<file path="src/rtl/reject_sample_ctrl_if.sv">
// Bundle of the control, random-word, sampler and coefficient-stream signals
// around the rejection-sampler sequencer.
interface reject_sample_ctrl_if #(
  parameter int LANES     = 4,
  parameter int CAND_BITS = 12,
  parameter int N_COEFF   = 256
);
  localparam int IW = $clog2(N_COEFF);

  logic                       start;
  logic [15:0]                q_cfg;
  logic                       busy;
  logic                       done;

  logic                       rnd_tvalid;
  logic                       rnd_tready;
  logic [LANES*CAND_BITS-1:0] rnd_tdata;

  logic                       smp_valid;
  logic [LANES*CAND_BITS-1:0] smp_cand;
  logic [15:0]                smp_q;
  logic [LANES-1:0]           smp_acc;
  logic [LANES*CAND_BITS-1:0] smp_data;

  logic                       coef_tvalid;
  logic                       coef_tready;
  logic [CAND_BITS-1:0]       coef_tdata;
  logic [IW-1:0]              coef_index;
  logic                       coef_tlast;

  modport master (
    input  start, q_cfg, rnd_tvalid, rnd_tdata, smp_acc, smp_data, coef_tready,
    output busy, done, rnd_tready, smp_valid, smp_cand, smp_q,
           coef_tvalid, coef_tdata, coef_index, coef_tlast
  );

  modport slave (
    output start, q_cfg, rnd_tvalid, rnd_tdata, smp_acc, smp_data, coef_tready,
    input  busy, done, rnd_tready, smp_valid, smp_cand, smp_q,
           coef_tvalid, coef_tdata, coef_index, coef_tlast
  );
endinterface

</file>
<file path="src/rtl/reject_sample_ctrl.sv">
// Rejection-sampler sequencer: credit-gated issue of random words, token-tracked
// sampler returns, in-order lane compaction into a coefficient FIFO.
module reject_sample_ctrl #(
  parameter int LANES      = 4,
  parameter int CAND_BITS  = 12,
  parameter int N_COEFF    = 256,
  parameter int SMP_LAT    = 3,
  parameter int FIFO_DEPTH = 16
) (
  input logic                 clk,
  input logic                 rst,
  reject_sample_ctrl_if.master bus
);
  localparam int CW = $clog2(N_COEFF) + 1;
  localparam int IW = $clog2(N_COEFF);
  localparam int PW = $clog2(FIFO_DEPTH);
  localparam int FW = PW + 1;
  localparam int NW = $clog2(LANES + 1);
  localparam int TW = $clog2(SMP_LAT + 2);

  typedef enum logic [1:0] {IDLE, RUN, DRAIN, FLUSH} state_e;

  state_e                     state_q;
  logic [CW-1:0]              acc_cnt_q, acc_cnt_d;
  logic [CW-1:0]              out_cnt_q, out_cnt_d;
  logic [15:0]                q_q;
  logic                       busy_q, done_q;
  logic                       smp_valid_q;
  logic [LANES*CAND_BITS-1:0] smp_cand_q;
  logic [SMP_LAT-1:0]         tok_q;
  logic [CAND_BITS-1:0]       mem_q [FIFO_DEPTH];
  logic [PW-1:0]              rd_ptr_q, wr_ptr_q;
  logic [FW-1:0]              fifo_cnt_q, fifo_cnt_d;

  logic [TW-1:0]              inflight;
  logic [FW-1:0]              fifo_free;
  logic                       issue_ok, xfer, tap, pop, fifo_nempty;
  logic [CW-1:0]              remaining;
  logic [NW-1:0]              n_wr;
  logic [LANES-1:0]           wr_en;
  logic [NW-1:0]              wr_off [LANES];

  // Credit check: every issued-but-unreturned word may still land LANES entries.
  always_comb begin
    inflight = TW'(smp_valid_q);
    for (int i = 0; i < SMP_LAT; i++) begin
      inflight = inflight + TW'(tok_q[i]);
    end
  end

  assign fifo_free   = FW'(FIFO_DEPTH) - fifo_cnt_q;
  assign issue_ok    = (state_q == RUN) &&
                       (32'(fifo_free) >= 32'(LANES) * (32'(inflight) + 32'd1)) &&
                       (acc_cnt_q < CW'(N_COEFF));
  assign xfer        = bus.rnd_tvalid & issue_ok;
  assign tap         = tok_q[SMP_LAT-1];
  assign fifo_nempty = (fifo_cnt_q != '0);
  assign pop         = fifo_nempty & bus.coef_tready;
  assign remaining   = CW'(N_COEFF) - acc_cnt_q;

  // Accepted lanes take consecutive FIFO slots in lane order, capped at the
  // number of coefficients still missing from the polynomial.
  always_comb begin
    n_wr  = '0;
    wr_en = '0;
    for (int i = 0; i < LANES; i++) begin
      wr_off[i] = n_wr;
      if (tap && bus.smp_acc[i] && (CW'(n_wr) < remaining)) begin
        wr_en[i] = 1'b1;
        n_wr     = n_wr + NW'(1);
      end
    end
  end

  assign acc_cnt_d  = acc_cnt_q + CW'(n_wr);
  assign out_cnt_d  = out_cnt_q + CW'(pop);
  assign fifo_cnt_d = fifo_cnt_q + FW'(n_wr) - FW'(pop);

  always_ff @(posedge clk) begin
    if (rst) begin
      state_q     <= IDLE;
      acc_cnt_q   <= '0;
      out_cnt_q   <= '0;
      q_q         <= '0;
      busy_q      <= 1'b0;
      done_q      <= 1'b0;
      smp_valid_q <= 1'b0;
      smp_cand_q  <= '0;
      tok_q       <= '0;
      rd_ptr_q    <= '0;
      wr_ptr_q    <= '0;
      fifo_cnt_q  <= '0;
    end else begin
      done_q      <= 1'b0;
      smp_valid_q <= xfer;
      if (xfer) smp_cand_q <= bus.rnd_tdata;
      tok_q[0] <= smp_valid_q;
      for (int i = 1; i < SMP_LAT; i++) begin
        tok_q[i] <= tok_q[i-1];
      end
      acc_cnt_q  <= acc_cnt_d;
      out_cnt_q  <= out_cnt_d;
      wr_ptr_q   <= wr_ptr_q + PW'(n_wr);
      rd_ptr_q   <= rd_ptr_q + PW'(pop);
      fifo_cnt_q <= fifo_cnt_d;
      case (state_q)
        IDLE: begin
          if (bus.start) begin
            state_q   <= RUN;
            q_q       <= bus.q_cfg;
            acc_cnt_q <= '0;
            out_cnt_q <= '0;
            busy_q    <= 1'b1;
          end
        end
        RUN: begin
          if (acc_cnt_q == CW'(N_COEFF)) state_q <= DRAIN;
        end
        DRAIN: begin
          if (inflight == '0) state_q <= FLUSH;
        end
        FLUSH: begin
          if (out_cnt_q == CW'(N_COEFF)) begin
            state_q <= IDLE;
            busy_q  <= 1'b0;
            done_q  <= 1'b1;
          end
        end
        default: state_q <= IDLE;
      endcase
    end
  end

  always_ff @(posedge clk) begin
    for (int i = 0; i < LANES; i++) begin
      if (wr_en[i]) mem_q[wr_ptr_q + PW'(wr_off[i])] <= bus.smp_data[i*CAND_BITS +: CAND_BITS];
    end
  end

  always_ff @(posedge clk) begin
    if (!rst) begin
      assert (32'(fifo_cnt_q) + 32'(n_wr) <= 32'(FIFO_DEPTH) + 32'(pop));
    end
  end

  assign bus.busy        = busy_q;
  assign bus.done        = done_q;
  assign bus.rnd_tready  = issue_ok;
  assign bus.smp_valid   = smp_valid_q;
  assign bus.smp_cand    = smp_cand_q;
  assign bus.smp_q       = q_q;
  assign bus.coef_tvalid = fifo_nempty;
  assign bus.coef_tdata  = fifo_nempty ? mem_q[rd_ptr_q] : '0;
  assign bus.coef_index  = out_cnt_q[IW-1:0];
  assign bus.coef_tlast  = (out_cnt_q == CW'(N_COEFF - 1));
endmodule

</file>
<file path="src/flat_wrapper.sv">
// flat-port wrapper written by rule: the top's interface ports become plain ports
module reject_sample_ctrl_flat 
#(
  parameter int LANES      = 4,
  parameter int CAND_BITS  = 12,
  parameter int N_COEFF    = 256,
  parameter int SMP_LAT    = 3,
  parameter int FIFO_DEPTH = 16
)
  (clk, rst, bus_start, bus_q_cfg, bus_rnd_tvalid, bus_rnd_tdata, bus_smp_acc, bus_smp_data, bus_coef_tready, bus_busy, bus_done, bus_rnd_tready, bus_smp_valid, bus_smp_cand, bus_smp_q, bus_coef_tvalid, bus_coef_tdata, bus_coef_index, bus_coef_tlast);
  reject_sample_ctrl_if #(.LANES(LANES), .CAND_BITS(CAND_BITS), .N_COEFF(N_COEFF)) bus_i ();
  input logic clk;
  input logic rst;
  input wire logic [$bits(bus_i.start)-1:0] bus_start;
  input wire logic [$bits(bus_i.q_cfg)-1:0] bus_q_cfg;
  input wire logic [$bits(bus_i.rnd_tvalid)-1:0] bus_rnd_tvalid;
  input wire logic [$bits(bus_i.rnd_tdata)-1:0] bus_rnd_tdata;
  input wire logic [$bits(bus_i.smp_acc)-1:0] bus_smp_acc;
  input wire logic [$bits(bus_i.smp_data)-1:0] bus_smp_data;
  input wire logic [$bits(bus_i.coef_tready)-1:0] bus_coef_tready;
  output wire logic [$bits(bus_i.busy)-1:0] bus_busy;
  output wire logic [$bits(bus_i.done)-1:0] bus_done;
  output wire logic [$bits(bus_i.rnd_tready)-1:0] bus_rnd_tready;
  output wire logic [$bits(bus_i.smp_valid)-1:0] bus_smp_valid;
  output wire logic [$bits(bus_i.smp_cand)-1:0] bus_smp_cand;
  output wire logic [$bits(bus_i.smp_q)-1:0] bus_smp_q;
  output wire logic [$bits(bus_i.coef_tvalid)-1:0] bus_coef_tvalid;
  output wire logic [$bits(bus_i.coef_tdata)-1:0] bus_coef_tdata;
  output wire logic [$bits(bus_i.coef_index)-1:0] bus_coef_index;
  output wire logic [$bits(bus_i.coef_tlast)-1:0] bus_coef_tlast;
  assign bus_i.start = bus_start;
  assign bus_i.q_cfg = bus_q_cfg;
  assign bus_i.rnd_tvalid = bus_rnd_tvalid;
  assign bus_i.rnd_tdata = bus_rnd_tdata;
  assign bus_i.smp_acc = bus_smp_acc;
  assign bus_i.smp_data = bus_smp_data;
  assign bus_i.coef_tready = bus_coef_tready;
  assign bus_busy = bus_i.busy;
  assign bus_done = bus_i.done;
  assign bus_rnd_tready = bus_i.rnd_tready;
  assign bus_smp_valid = bus_i.smp_valid;
  assign bus_smp_cand = bus_i.smp_cand;
  assign bus_smp_q = bus_i.smp_q;
  assign bus_coef_tvalid = bus_i.coef_tvalid;
  assign bus_coef_tdata = bus_i.coef_tdata;
  assign bus_coef_index = bus_i.coef_index;
  assign bus_coef_tlast = bus_i.coef_tlast;
  reject_sample_ctrl #(.LANES(LANES), .CAND_BITS(CAND_BITS), .N_COEFF(N_COEFF), .SMP_LAT(SMP_LAT), .FIFO_DEPTH(FIFO_DEPTH)) u_core (.clk(clk), .rst(rst), .bus(bus_i));
endmodule
</file>
<file path="config.mk">
export PLATFORM = asap7
export DESIGN_NAME = reject_sample_ctrl_flat
export DESIGN_NICKNAME = d
export VERILOG_FILES = /design/src/rtl/reject_sample_ctrl_if.sv /design/src/rtl/reject_sample_ctrl.sv /design/src/flat_wrapper.sv
export SDC_FILE = /design/constraint.sdc
export NUM_CORES = 1
export LEC_CHECK = 0
export ABC_AREA = 1
export BUFFER_PORTS_ARGS = -buffer_cell BUFx4_ASAP7_75t_R
export CAP_MARGIN = 0
export CORE_UTILIZATION = 66
export CORNER = BC
export CTS_BUF_LIST = BUFx8_ASAP7_75t_R
export CTS_CLUSTER_SIZE = 20
export DETAILED_ROUTE_END_ITERATION = 10
export GPL_ROUTABILITY_DRIVEN = 0
export PLACE_DENSITY_LB_ADDON = 0.12
export SETUP_SLACK_MARGIN = 20.0
export SLEW_MARGIN = 20
export SYNTH_ARGS = -nofsm -noshare
export SYNTH_HDL_FRONTEND = slang
export SYNTH_SLANG_ARGS = --single-unit
</file>
<file path="constraint.sdc">
# times in ps, capacitances in fF
create_clock -name clk -period 980 [get_ports clk]
set_input_delay 0 -clock clk [delete_from_list [all_inputs] [get_ports clk]]
set_output_delay 0 -clock clk [all_outputs]
set_load 3 [all_outputs]
</file>
* After elaboration in Yosys (flattened, before gate mapping)
Memories as Yosys holds them, arrays and structs flattened. A register that Yosys moved wholly into a read port is not among the register bits.
Cells that the tools add are included.
** Operators by class
- $add $sub $neg :: 18
- $mul :: 0
- Div/mod/pow operators :: 0
- $lt $le $gt $ge :: 6
- Equal/unequal tests :: 10
- Shifts and indexed selects :: 0
- Mux-type cells :: 31
- Bitwise logic cells :: 3
- Reductions and logical operators :: 18
** Operators with widths (number)
- $mux 9 :: 4
- $ge 5x32->1 :: 1
- $eq 9x9->1 const B :: 2
- $lt 3x9->1 :: 2
- $mux 1 :: 16
- $add 4x3->4 :: 3
- $mux 12 :: 1
- $logic_and 1x1->1 :: 10
- $add 9x1->9 :: 1
- $add 9x3->9 :: 1
- $eq 9x8->1 const B :: 1
- $lt 1x9->1 :: 1
- $lt 1x9->1 const A :: 1
- $lt 9x9->1 const B :: 1
- $mux 3 :: 3
- $sub 9x9->9 const A :: 1
- $add 4x1->4 :: 2
- $mux 2 :: 4
- $pmux 2 s4 :: 1
- $add 3x1->3 :: 2
- $add 3x1->3 const B :: 2
- $add 5x3->5 :: 1
- $reduce_bool 5->1 :: 1
- $sub 5x1->5 :: 1
- other kinds (19) :: 23
** Word-level totals
- Register bits :: 103
- Bits in latches :: 0
- Bits in writable memories :: 192
- Memory bits (read-only) :: 0
- Input port bits :: 121
- Output and inout port bits :: 90
- Logic and storage cells :: 99
- Memories kept :: 1
** Memories
- u_core.mem_q :: words 16, width 12, read ports 1, clocked after memory_dff 1, write ports 4, line reject_sample_ctrl.sv:31 : logic [CAND_BITS-1:0] mem_q [FIFO_DEPTH];

* Logic depth before layout (Yosys ltp)
Gate-level depths: netlist (run 1).
- Depth in word-level cells :: 16
- Gate-level depth with buffers :: 24
- Depth with buffers taken out :: 22

* Worst setup path after synthesis (run 1)
No wires, ideal clock.
- Path kind :: flip-flop to flip-flop
- Start point :: reg u_core.acc_cnt_q[5]
- End point :: mem u_core.mem_q[15][9]
- Library setup time :: 11.3 ps
- Data arrival time :: 491.1 ps
- Required time :: 968.7 ps
- Path slack :: 477.5 ps
- Cell stages (with the launch flop) :: 24
- Buffers on the path :: 1
- Clock period less this slack :: 502.5 ps
- Cell sequence :: DFFHQNx1 -> INVx1 -> NOR2x1 -> NAND2x1 -> NOR2x2 -> NOR2x2 -> INVx1 -> NAND2x2 -> AOI21x1 -> OAI21x1 -> OAI21x1 -> XNOR2x1 -> AOI21x1 -> XOR2x2 -> NOR2x1 -> FAx1 -> INVx1 -> FAx1 -> NOR2x1 -> INVx1 -> BUFx2 -> AO21x1 -> AO21x1 -> OAI21x1
** RTL lines
- from (decl) :: line reject_sample_ctrl.sv:24 : logic [CW-1:0] acc_cnt_q, acc_cnt_d;
- from (signal assigned) :: line reject_sample_ctrl.sv:101 : acc_cnt_q <= acc_cnt_d;
- to (decl) :: line reject_sample_ctrl.sv:31

==> impl_results.md, run 1 <==
- Status: complete, no violations
- Die area: 570.7 um2
- Final period util: 65.73%
- Clock Skew: 4.347 ps
- Setup WS post-layout: 335.8 ps
- Post-synthesis sequential area ratio: 27.20%
- WP data arrival: 705 ps
- M3 WL: 5134 um
- Dpl ws: 358.0 ps
- Filler instances: 2,242
- Worst rel slew slack: 24.72%
- Routed Antenna Nets: 0
- Inserted Clock Buffers: 36
- R2R Path Start: u_core.acc_cnt_q[0]$_SDFF_PP0_
- Vias per cell: 8.841
- Max Fclk: 1552 MHz
- Hold_sp: bus_q_cfg[13]
- CP endpoint kind: flip-flop
- Reg2reg path depth: 22
- Finished Core Util: 75.96%
- TritonRoute pass-1 iters: 5
- Maximum clock insertion buffer count: 3
- Routed len/inst: 3.237 um
- Placed cell area: 322.9 um2
- Later-pin clock latency in the skew report: 66 ps
- Power Density: 4754 nW/um2
- Fraction of layout cells with a size suffix above 1: 34.02%
- 1st-iter DRT viols: 1,153
- Drt total wl: 11,060 um
- CP required: 1041 ps
- Final hold vios: 0
- Design Area, Final: 357.9 um2
- Most common cell after layout, fill and taps aside: AO21x1
- H-Tree Depth: 2
- Hold path endpoint: u_core.bus.smp_q[13]$_SDFFE_PP0P_
- Mapped Cells: 2,888
- Gr usage total: 22.47%
- Placed Cells: 3,001
- Die width: 23.89 um
- #FFs+latches synth: 295
- CTS tree: done
- Layout Nets: 3,365
- Mapped Area: 316.3 um2
- Commonest cells after routing, fill and taps aside: 669 x AO21x1, 384 x INVx1, 356 x BUFx2
- Vias in the first global route: 25,720
- DR DRC count: 0
- Flop-to-flop setup slack: 336 ps
- Max Cap Viol: 0
- Total negative setup slack: 0 ps
- Clock sink count: 295
- CTS clock-pin slew for the worst setup and hold paths: 12 ps
- Via count: 30,210
- Lkg Pwr: 242.1 nW
- # setup viols final: 0
- Hold crit path type: input port to flip-flop
- M2 wire length: 2949 um
- Post-Layout Cell Count: 3,417
- Total power: 1.702 mW
- Global-route wire length before repair: 15,480 um
- Worst hold slack: 2.709 ps
- Num rows: 80
- Distinct cells, synth: 37
- CP Cell Sequence: NAND2x2 > INVx2 > NAND2x2 > NOR2x2 > NOR2x2 > INVx1 > NAND2x2 > AOI21x1 > OAI21x1 > OAI21x1 > XNOR2x1 > AOI21x1 > XOR2x2 > NOR2x1 > FAx1 > INVx1 > FAx1 > NOR2x1 > INVx1 > AO21x1 > OAI22x1 > BUFx2
- Slew @ Worst Pin: 240.9 ps
- GRT overflow: 0
- WHS Path Cells: 6
- Max FO, Critical Path: 13
- Diodes inserted: 0
- Crit Path Category: flip-flop to flip-flop
- Synth Warn #: 1
- Port Buffer Count: 210
- Slew Viols, Final: 0
- Post-CTS setup buffers: 0
- Syn-to-layout area delta: 13.18%
- CP Launch Type: flip-flop
- CP max-delay cell: NOR2x1
- Max incr delay on CP: 69 ps
- RSZ-0062 raised after global routing: false
- IO Count: 211
- Clock period minus worst slack: 644.2 ps
- Syn Nets: 3,016
- Clock Tree Root: BUFx8
- Post-DP HPWL: 6513 um
- Core ar.: 471.2 um2
- Initial core utilization: 67.11%
- R2r endpoint: u_core.mem_q[7][4]$_DFFE_PP_
- M4 Wirelength: 2162 um
- Largest net degree at the start of global routing: 73
- Synth Area per Inst: 0.1095 um2
- Worst VDD drop: 4290 uV
- Die height: 23.89 um
cell usage after synthesis:
cell	n	area share [%]
AOI21x1	35	1.3
DFFHQNx1	295	27
NAND2x1	129	3.6
OAI21x1	33	1.2
AO32x1	5	0.18
OA21x2	237	7.6
XOR2x2	18	0.91
NOR2x1	259	7.2
INVx3	1	0.023
OR3x1	1	0.028
INVx2	3	0.055
XNOR2x1	1	0.055
OR5x1	1	0.037
OA211x2	59	2.2
AO221x2	30	1.5
OR4x1	2	0.065
AND2x4	2	0.092
AND3x2	2	0.065
NAND3x1	6	0.30
NAND2x2	17	0.78
FAx1	7	0.45
AND2x2	97	2.7
NOR2x2	13	0.60
BUFx2	238	5.5
AND3x1	176	4.9
XNOR2x2	1	0.051
NAND3x2	1	0.092
AO221x1	124	5.7
BUFx3	15	0.41
INVx1	377	5.2
BUFx4f	3	0.11
AND4x1	2	0.065
BUFx6f	7	0.32
AO21x1	669	19
NOR3x1	1	0.051
AOI211x1	1	0.055
OAI22x1	20	0.92
cell families (layout without fill, tap and decap cells):
logic type | after synthesis | in the layout | synth area share (%)
simple gates | 709 | 709 | 20.46
buf+inv | 644 | 1013 | 11.63
xor+xnor | 20 | 20 | 1.019
flops | 295 | 295 | 27.20
fa+ha+maj | 7 | 7 | 0.4518
compound gates | 1213 | 1213 | 39.24
layer usage:
metal / part of all wire [%] / GRT usage [%] / up-vias
M6: 0.19 / 0 / 13
M3: 46 / 44.87 / 3633
M2: 27 / 46.58 / 15390
M4: 20 / 9.396 / 614
M7: 0.29 / 0.5159 / -
M1: - / - / 10530
M5: 6.9 / 9.065 / 36
power breakdown:
part | leakage, nW | total [mW] | switching [mW] | internal, mW
clock | 7.26 | 0.389 | 0.178 | 0.211
sequential | 46.8 | 0.623 | 0.0544 | 0.569
combinational | 188 | 0.689 | 0.347 | 0.342
flip-flops by register name, summed over array words and instances (netlist names):
register	count
u_core.bus.smp_cand	48
u_core.acc_cnt_q	9
u_core.wr_ptr_q	4
u_core.mem_q	192
u_core.out_cnt_q	9
u_core.fifo_cnt_q	5
u_core.bus.busy	1
u_core.bus.smp_q	16
u_core.tok_q	3
u_core.bus.smp_valid	1
u_core.bus.done	1
u_core.rd_ptr_q	4
u_core.state_q	2
worst max-delay path: cells and delay by family (launching register included):
kind | cells | cell delay, ps
fa+ha+maj | 2 | 58
compound gates | 6 | 135
xor+xnor | 2 | 68
flops | 1 | 67
simple gates | 7 | 177
buf+inv | 5 | 121
layout make-up:
type / count / area [um2] / area share (%)
Inverter: 381 / 16.75 / 4.680
Tap cell: 160 / 4.666 / 1.303
Timing Repair Buffer: 574 / 48.35 / 13.51
Sequential cell: 295 / 86.04 / 24.04
Clock inverter: 13 / 0.7436 / 0.2077
Multi-Input combinational cell: 1949 / 193.5 / 54.07
Clock buffer: 45 / 7.873 / 2.200
repair_timing:
action,4_1_cts,5_1_grt
hold endpoints to repair,275,0
resized for setup,0,0
hold buffers,356,0
how the worst max path moves through the flow:
stage | startpoint | to | slack [ps]
after floorplan | u_core.acc_cnt_q[5]$_SDFF_PP0_ | u_core.mem_q[15][9]$_DFFE_PP_ | 478
after global placement | u_core.acc_cnt_q[0]$_SDFF_PP0_ | u_core.mem_q[15][4]$_DFFE_PP_ | 374
after detailed placement | u_core.acc_cnt_q[0]$_SDFF_PP0_ | u_core.mem_q[15][7]$_DFFE_PP_ | 358
after CTS | u_core.acc_cnt_q[0]$_SDFF_PP0_ | u_core.mem_q[7][4]$_DFFE_PP_ | 357
after global routing | u_core.acc_cnt_q[0]$_SDFF_PP0_ | u_core.mem_q[7][7]$_DFFE_PP_ | 317
final | u_core.acc_cnt_q[0]$_SDFF_PP0_ | u_core.mem_q[7][4]$_DFFE_PP_ | 336
(Power assumes the default switching activity.)
==> inputs of run 2 (changes only) <==
- ABC_AREA: 1 -> 0
- CORE_UTILIZATION: 66 -> 62
- clock period: 980 -> 630 ps (I/O delays scaled with it)
==> run 2 against run 1 <==
  * Cell count fell by 5.9%
  * Fmax rose by 12%
  * First-iteration DRC count fell by 1.0%
  * Critical endpoint is now u_core.mem_q[4][3]$_DFFE_PP_
==> impl_results.md, run 2 <==
- #FFs+latches synth: 295
- GRT M4 Usage: 12.34%
- Switching share of power: 31.20%
- Synth Area per Inst: 0.1142 um2
- Largest net degree at the start of global routing: 72
- WHS Path Cells: 5
- Commonest cells in the netlist: 332 x INVx1, 295 x DFFHQNx1, 276 x BUFx2, 247 x AO21x1, 223 x AND3x1
- Power Density: 6817 nW/um2
- M3 Track Usage GR: 39.78%
- # setup viols final: 0
- RSZ-0062 raised after global routing: false
- Flop pwr share: 36.0%
- Vias per cell: 9.244
- Die area: 598.2 um2
- Total power: 2.389 mW
- Filler instances: 2,503
- Post-synthesis compound-gate area fraction: 32.37%
- Most frequent cell on the critical path: AND5x2
- Routed len/inst: 3.391 um
- Drt total wl: 10,910 um
- XOR/XNOR Fraction of Synth Area: 1.655%
- Num rows: 82
- Most used DFF post-synth: DFFHQNx1
- Via count: 29,730
- Cell family with most CP delay: simple AND/OR/NAND/NOR gates
- Inserted Clock Buffers: 38
- Grt peak-use layer: M2
- Die width: 24.46 um
- WP data arrival: 635 ps
- Die height: 24.46 um
- Area share of the largest cell type after synthesis: 27.51%
- Global-route wire length before repair: 15,190 um
- Clock share of power: 27.1%
- Max Fclk: 1735 MHz
- Routed Antenna Nets: 0
- GRT overflow: 0
- Final period util: 91.47%
- Syn-to-layout area delta: 12.08%
- CP required: 689 ps
- Reg2reg path depth: 15
- Largest register FFs: 192
- 1st-iter DRT viols: 1,141
- Worst rel slew slack: 17.20%
- Asr flop ratio synth: 0%
- Setup WS post-layout: 53.71 ps
- Distinct cells, synth: 49
- Layout Nets: 3,154
- TritonRoute pass-1 iters: 5
- Post-DP HPWL: 6210 um
- Commonest cells after routing, fill and taps aside: 341 x INVx1, 330 x BUFx2, 294 x DFFHQNx1
- Later-pin clock latency in the skew report: 67 ps
- Mapped Area: 312.7 um2
- Final hold vios: 0
- Clock Tree Root: BUFx8
- Initial core utilization: 63.03%
- Post-synthesis sequential area ratio: 27.51%
- NetSw: 745.5 uW
- Syn Nets: 2,866
- Status: complete, no violations
- Critical path depth in cells: 15
- Maximum clock insertion buffer count: 3
- Vias in the first global route: 25,240
- Largest family of logic cells by synthesized area: compound AO/OA/AOI/OAI gates
- Slew Viols, Final: 0
- Fraction of layout cells with a size suffix above 1: 39.15%
- Int Pwr: 1.643 mW
- Worst VDD drop: 4869 uV
- Clock sink count: 295
- CP Launch Type: flip-flop
- Buf+Inv Stages, Crit Path: 2
- Core ar.: 496.2 um2
- Crit Path Category: flip-flop to flip-flop
- Adder-Cell Fraction of Synth Area: 0.4989%
- IO Count: 211
- Clock period minus worst slack: 576.3 ps
- Slew @ Worst Pin: 265.0 ps
- Most common cell after layout, fill and taps aside: INVx1
- Logic pwr share: 36.8%
- Simple-gate share of the synthesized area: 25.40%
- CP Cell Sequence: AND5x2 > AND5x2 > OA22x2 > NAND2x1 > OA21x2 > OR4x2 > OR2x2 > FAx1 > XNOR2x2 > AND2x2 > INVx1 > NOR2x1 > NOR3x1 > AO22x2 > BUFx2
- Max FO, Critical Path: 14
- H-Tree Depth: 2
- Yosys top cell by area: DFFHQNx1
- Max incr delay on CP: 66 ps
- Dpl ws: 44.37 ps
- Top-count cell post-synth: INVx1
- Hold crit path type: input port to flip-flop
- CTS clock-pin slew for the worst setup and hold paths: 13 ps
- Diodes inserted: 0
- CP max-delay cell: DFFHQNx1
- Max Cap Viol: 0
- Port Buffer Count: 210
- GR Layer Usage M2: 44.41%
- Clock Skew: 5.205 ps
- Post-CTS sizing: 0
- Gr usage total: 21.12%
- Lkg Pwr: 237.7 nW
- Synth Warn #: 1
- CTS tree: done
- Synth area leaders: DFFHQNx1 28%, OA211x2 7.5%, AO21x1 6.9%
- Total negative setup slack: 0 ps
- CP endpoint kind: flip-flop
- DR DRC count: 0
- Mapped Cells: 2,738
==> run 2: cell count changes after synthesis, moves of 33 or more <==
cell     change
AO21x1     -422
NOR2x1     -195
OA21x2     -192
OA211x2    +142
OR3x1      +141
AO32x1      +91
AND2x2      +87
AO22x1      +62
NAND2x1     +56
AND3x1      +47
INVx1       -45
BUFx2       +38
OR2x2       +33
==> run 2: power groups by stage <==
stage	sequential, mW	clock (mW)	combinational, mW
floorplan	0.865	0	0.610
global placement	0.881	0	0.781
detailed placement	0.882	0	0.787
CTS	0.860	0.642	0.853
global route	0.864	0.668	0.897
finish	0.861	0.649	0.880
==> run 2: final timing paths <==
path | startpoint | end | slack (ps)
worst max-delay path | u_core.acc_cnt_q[1]$_SDFF_PP0_ | u_core.mem_q[4][3]$_DFFE_PP_ | 54
worst min-delay path | bus_smp_data[38] | u_core.mem_q[0][2]$_DFFE_PP_ | 2
worst max register to register | u_core.acc_cnt_q[1]$_SDFF_PP0_ | u_core.mem_q[4][3]$_DFFE_PP_ | 54
worst min register to register | u_core.mem_q[7][5]$_DFFE_PP_ | u_core.mem_q[7][5]$_DFFE_PP_ | 36
==> run 2: final cells by class <==
cell class	count	area, um2	share of cell area [%]
Timing Repair Buffer	565	47.91	13.67
Sequential cell	295	86.05	24.55
Tap cell	164	4.782	1.364
Multi-Input combinational cell	1792	187.4	53.47
Clock inverter	16	0.9477	0.2704
Clock buffer	50	8.748	2.496
Inverter	334	14.65	4.181
==> run 2: cells by family (layout without fill, tap and decap cells) <==
family / after synthesis / count (layout)
compound gates: 873 / 873
fa+ha+maj: 8 / 8
flops: 295 / 295
buf+inv: 651 / 965
xor+xnor: 32 / 32
simple gates: 879 / 879
==> run 2: metal layers <==
layer  routed length [um]  vias up  share of wire [%]
M1                      -    10250                  -
M2                   2914    15140                 27
M3                   4784     3591                 44
M4                   2453      695                 22
M5                    698       46                6.4
M6                     52        2               0.48
M7                      2        -              0.018
==> run 2: per-stage QoR <==
step | cell area (um2) | utilization (%) | hold WS [ps] | std cells
6_report | 350.5 | 70.64 | 2.260 | 3216
4_1_cts | 350.2 | 70.58 | 0.02581 | 3213
5_1_grt | 350.5 | 70.64 | 1.047 | 3216
3_5_place_dp | 316.4 | 63.78 | 21.44 | 2817
3_3_place_gp | 316.4 | 63.78 | 20.94 | 2817
2_1_floorplan | 312.7 | - | 11.08 | 2738
==> run 2: what timing repair did <==
item / CTS / global route
endpoints found under the setup margin: 0 / 11
hold endpoints to repair: 286 / 0
hold buffers: 330 / 0
setup buffers: 0 / 3
==> run 2: tightest hold or removal path, stage by stage <==
cell and delay (ps):
BUFx2 10, BUFx2 12, BUFx4 22, OR3x1 20, AO22x1 15
==> inputs of run 3 (changes only) <==
- CORE_UTILIZATION: 62 -> 56
- clock period: 630 -> 530 ps (I/O delays scaled with it)
==> run 3 against run 2 <==
  * Via count is 1.1% higher
  * First-iteration DRC count is 2.2% higher
  * Utilization is 6.8 points lower
  * Register-to-register slack worse by 22 ps
  * Flip-flop and latch count stayed put
  * Routed wire length is 5.3% higher
  * Count of clock-buffer cells in the layout is 3 lower
  * Global-route usage is 0.70 points lower
  * Setup slack worse by 22 ps
  * Critical endpoint is now u_core.mem_q[6][6]$_DFFE_PP_
  * Largest cell class unchanged
==> impl_results.md, run 3 (synthesis gave the netlist of run 2 again) <==
- Status: complete, no violations
- Maximum clock insertion buffer count: 3
- WHS Path Cells: 5
- M4 Wirelength: 2529 um
- DR DRC count: 0
- Lkg Pwr: 241.5 nW
- CTS clock-pin slew for the worst setup and hold paths: 12 ps
- Worst rel slew slack: 21.19%
- Reg2reg path depth: 16
- Hold crit path type: input port to flip-flop
- CP endpoint kind: flip-flop
- Placed cell area: 318.8 um2
- Clock period minus worst slack: 498.5 ps
- Die area: 656.9 um2
- R2R Path Start: u_core.acc_cnt_q[3]$_SDFF_PP0_
- Filler instances: 2,887
- R2r endpoint: u_core.mem_q[6][6]$_DFFE_PP_
- Critical path depth in cells: 16
- 1st-iter DRT viols: 1,166
- Crit Path Category: flip-flop to flip-flop
- Max FO, Critical Path: 13
- Total negative setup slack: 0 ps
- Clock Skew: 3.476 ps
- Max Cap Viol: 0
- # setup viols final: 0
- Port Buffer Count: 210
- Final period util: 94.06%
- Syn-to-layout area delta: 13.10%
- GRT overflow: 0
- CP max-delay cell: DFFHQNx1
- Layout Nets: 3,187
- H-Tree Depth: 2
- Power Density: 8000 nW/um2
- Slew @ Worst Pin: 252.2 ps
- Die width: 25.63 um
- Worst VDD drop: 3091 uV
- Hold path endpoint: u_core.mem_q[4][3]$_DFFE_PP_
- Final hold vios: 0
- Slew Viols, Final: 0
- Clock sink count: 295
- TritonRoute pass-1 iters: 6
- Clock Tree Root: BUFx8
- Max Fclk: 2006 MHz
- IO Count: 211
- WP data arrival: 555 ps
- Initial core utilization: 56.42%
- M3 WL: 5041 um
- Cell family with most CP delay: simple AND/OR/NAND/NOR gates
- Die height: 25.63 um
- RSZ-0062 raised after global routing: false
- Commonest cells after routing, fill and taps aside: 344 x INVx1, 338 x BUFx2, 294 x DFFHQNx1
- Gr usage total: 20.42%
- Vias in the first global route: 25,950
- Later-pin clock latency in the skew report: 66 ps
- Vias per cell: 9.207
- Post-DP HPWL: 6537 um
- Routed Antenna Nets: 0
- Routed len/inst: 3.519 um
- Diodes inserted: 0
- Flop-to-flop setup slack: 31 ps
- Drt total wl: 11,480 um
- Via count: 30,040
- CTS tree: done
- Largest register FFs: 192
- Global-route wire length before repair: 15,960 um
- CP Launch Type: flip-flop
- Design Area, Final: 353.7 um2
- Max incr delay on CP: 53 ps
- Inserted Clock Buffers: 38
- Largest net degree at the start of global routing: 59
- M2 wire length: 3084 um
- Fraction of layout cells with a size suffix above 1: 39.98%
- Core ar.: 554.3 um2
- CP required: 586 ps
- Buf+Inv Stages, Crit Path: 3
- Num rows: 87
- Hold_sp: bus_smp_data[39]
- Most common cell after layout, fill and taps aside: INVx1
- CP Cell Sequence: AND5x2 > AND5x2 > BUFx3 > OA22x2 > NAND2x1 > OA21x2 > OR4x2 > OR2x2 > FAx1 > BUFx3 > XNOR2x2 > AND2x2 > INVx1 > OR3x1 > AND3x1 > AO221x1
-- run 3: worst max-delay path by stage --
stage | from | to | slack, ps
final | u_core.acc_cnt_q[3]$_SDFF_PP0_ | u_core.mem_q[6][6]$_DFFE_PP_ | 31
after global routing | u_core.acc_cnt_q[3]$_SDFF_PP0_ | u_core.mem_q[6][6]$_DFFE_PP_ | 23
after CTS | u_core.acc_cnt_q[3]$_SDFF_PP0_ | u_core.mem_q[12][5]$_DFFE_PP_ | 23
after detailed placement | u_core.acc_cnt_q[3]$_SDFF_PP0_ | u_core.mem_q[4][4]$_DFFE_PP_ | 13
after global placement | u_core.acc_cnt_q[3]$_SDFF_PP0_ | u_core.mem_q[9][10]$_DFFE_PP_ | 17
after floorplan | u_core.acc_cnt_q[3]$_SDFF_PP0_ | u_core.mem_q[10][10]$_DFFE_PP_ | 97
-- run 3: metal layers --
metal	up-vias	track usage (%)	part of all wire (%)
M6	10	0.05797	0.33
M7	-	0.2584	0.23
M4	729	12.36	22
M3	3751	38.63	44
M1	10320	-	-
M5	54	7.352	6.6
M2	15180	42.06	27
-- run 3: what timing repair did --
item	4_1_cts	5_1_grt
resized for setup	1	5
hold buffers	338	0
setup buffers	3	1
hold endpoints to repair	275	0
pin swaps	1	1
setup endpoints to repair	52	49
-- run 3: stage by stage --
step / total power, mW / setup WS, ps / hold slack, ps / cells / utilization [%]
4_1_cts: 2.796 / 22.65 / 0.2058 / 3262 / 63.73
5_1_grt: 2.877 / 23.42 / 2.721 / 3263 / 63.80
3_5_place_dp: 1.993 / 13.23 / 21.82 / 2851 / 57.51
3_3_place_gp: 1.987 / 17.47 / 21.49 / 2851 / 57.51
6_report: 2.830 / 31.50 / 2.181 / 3263 / 63.80
2_1_floorplan: 1.753 / 97.16 / 11.08 / 2738 / -
-- run 3: layout make-up --
class | instances | area (um2) | share of cell area [%]
Multi-Input combinational cell | 1792 | 187.9 | 53.12
Tap cell | 174 | 5.074 | 1.435
Clock buffer | 47 | 8.223 | 2.325
Timing Repair Buffer | 598 | 50.56 | 14.30
Inverter | 334 | 14.65 | 4.143
Clock inverter | 23 | 1.254 | 0.3545
Sequential cell | 295 | 86.05 | 24.33
-- run 3: worst register-to-register path, stage by stage, from the launching register on --
cell and delay [ps]:
DFFHQNx1 53, AND5x2 34, AND5x2 35, BUFx3 23
OA22x2 28, NAND2x1 18, OA21x2 18, OR4x2 36
OR2x2 23, FAx1 17, BUFx3 23, XNOR2x2 27
AND2x2 21, INVx1 12, OR3x1 38, AND3x1 53
AO221x1 30
-- run 3: where the power goes --
group,total (mW),switching (mW),internal (mW)
clock,0.758,0.346,0.412
sequential,1.02,0.0537,0.965
combinational,1.05,0.503,0.550
total,2.83,0.903,1.93
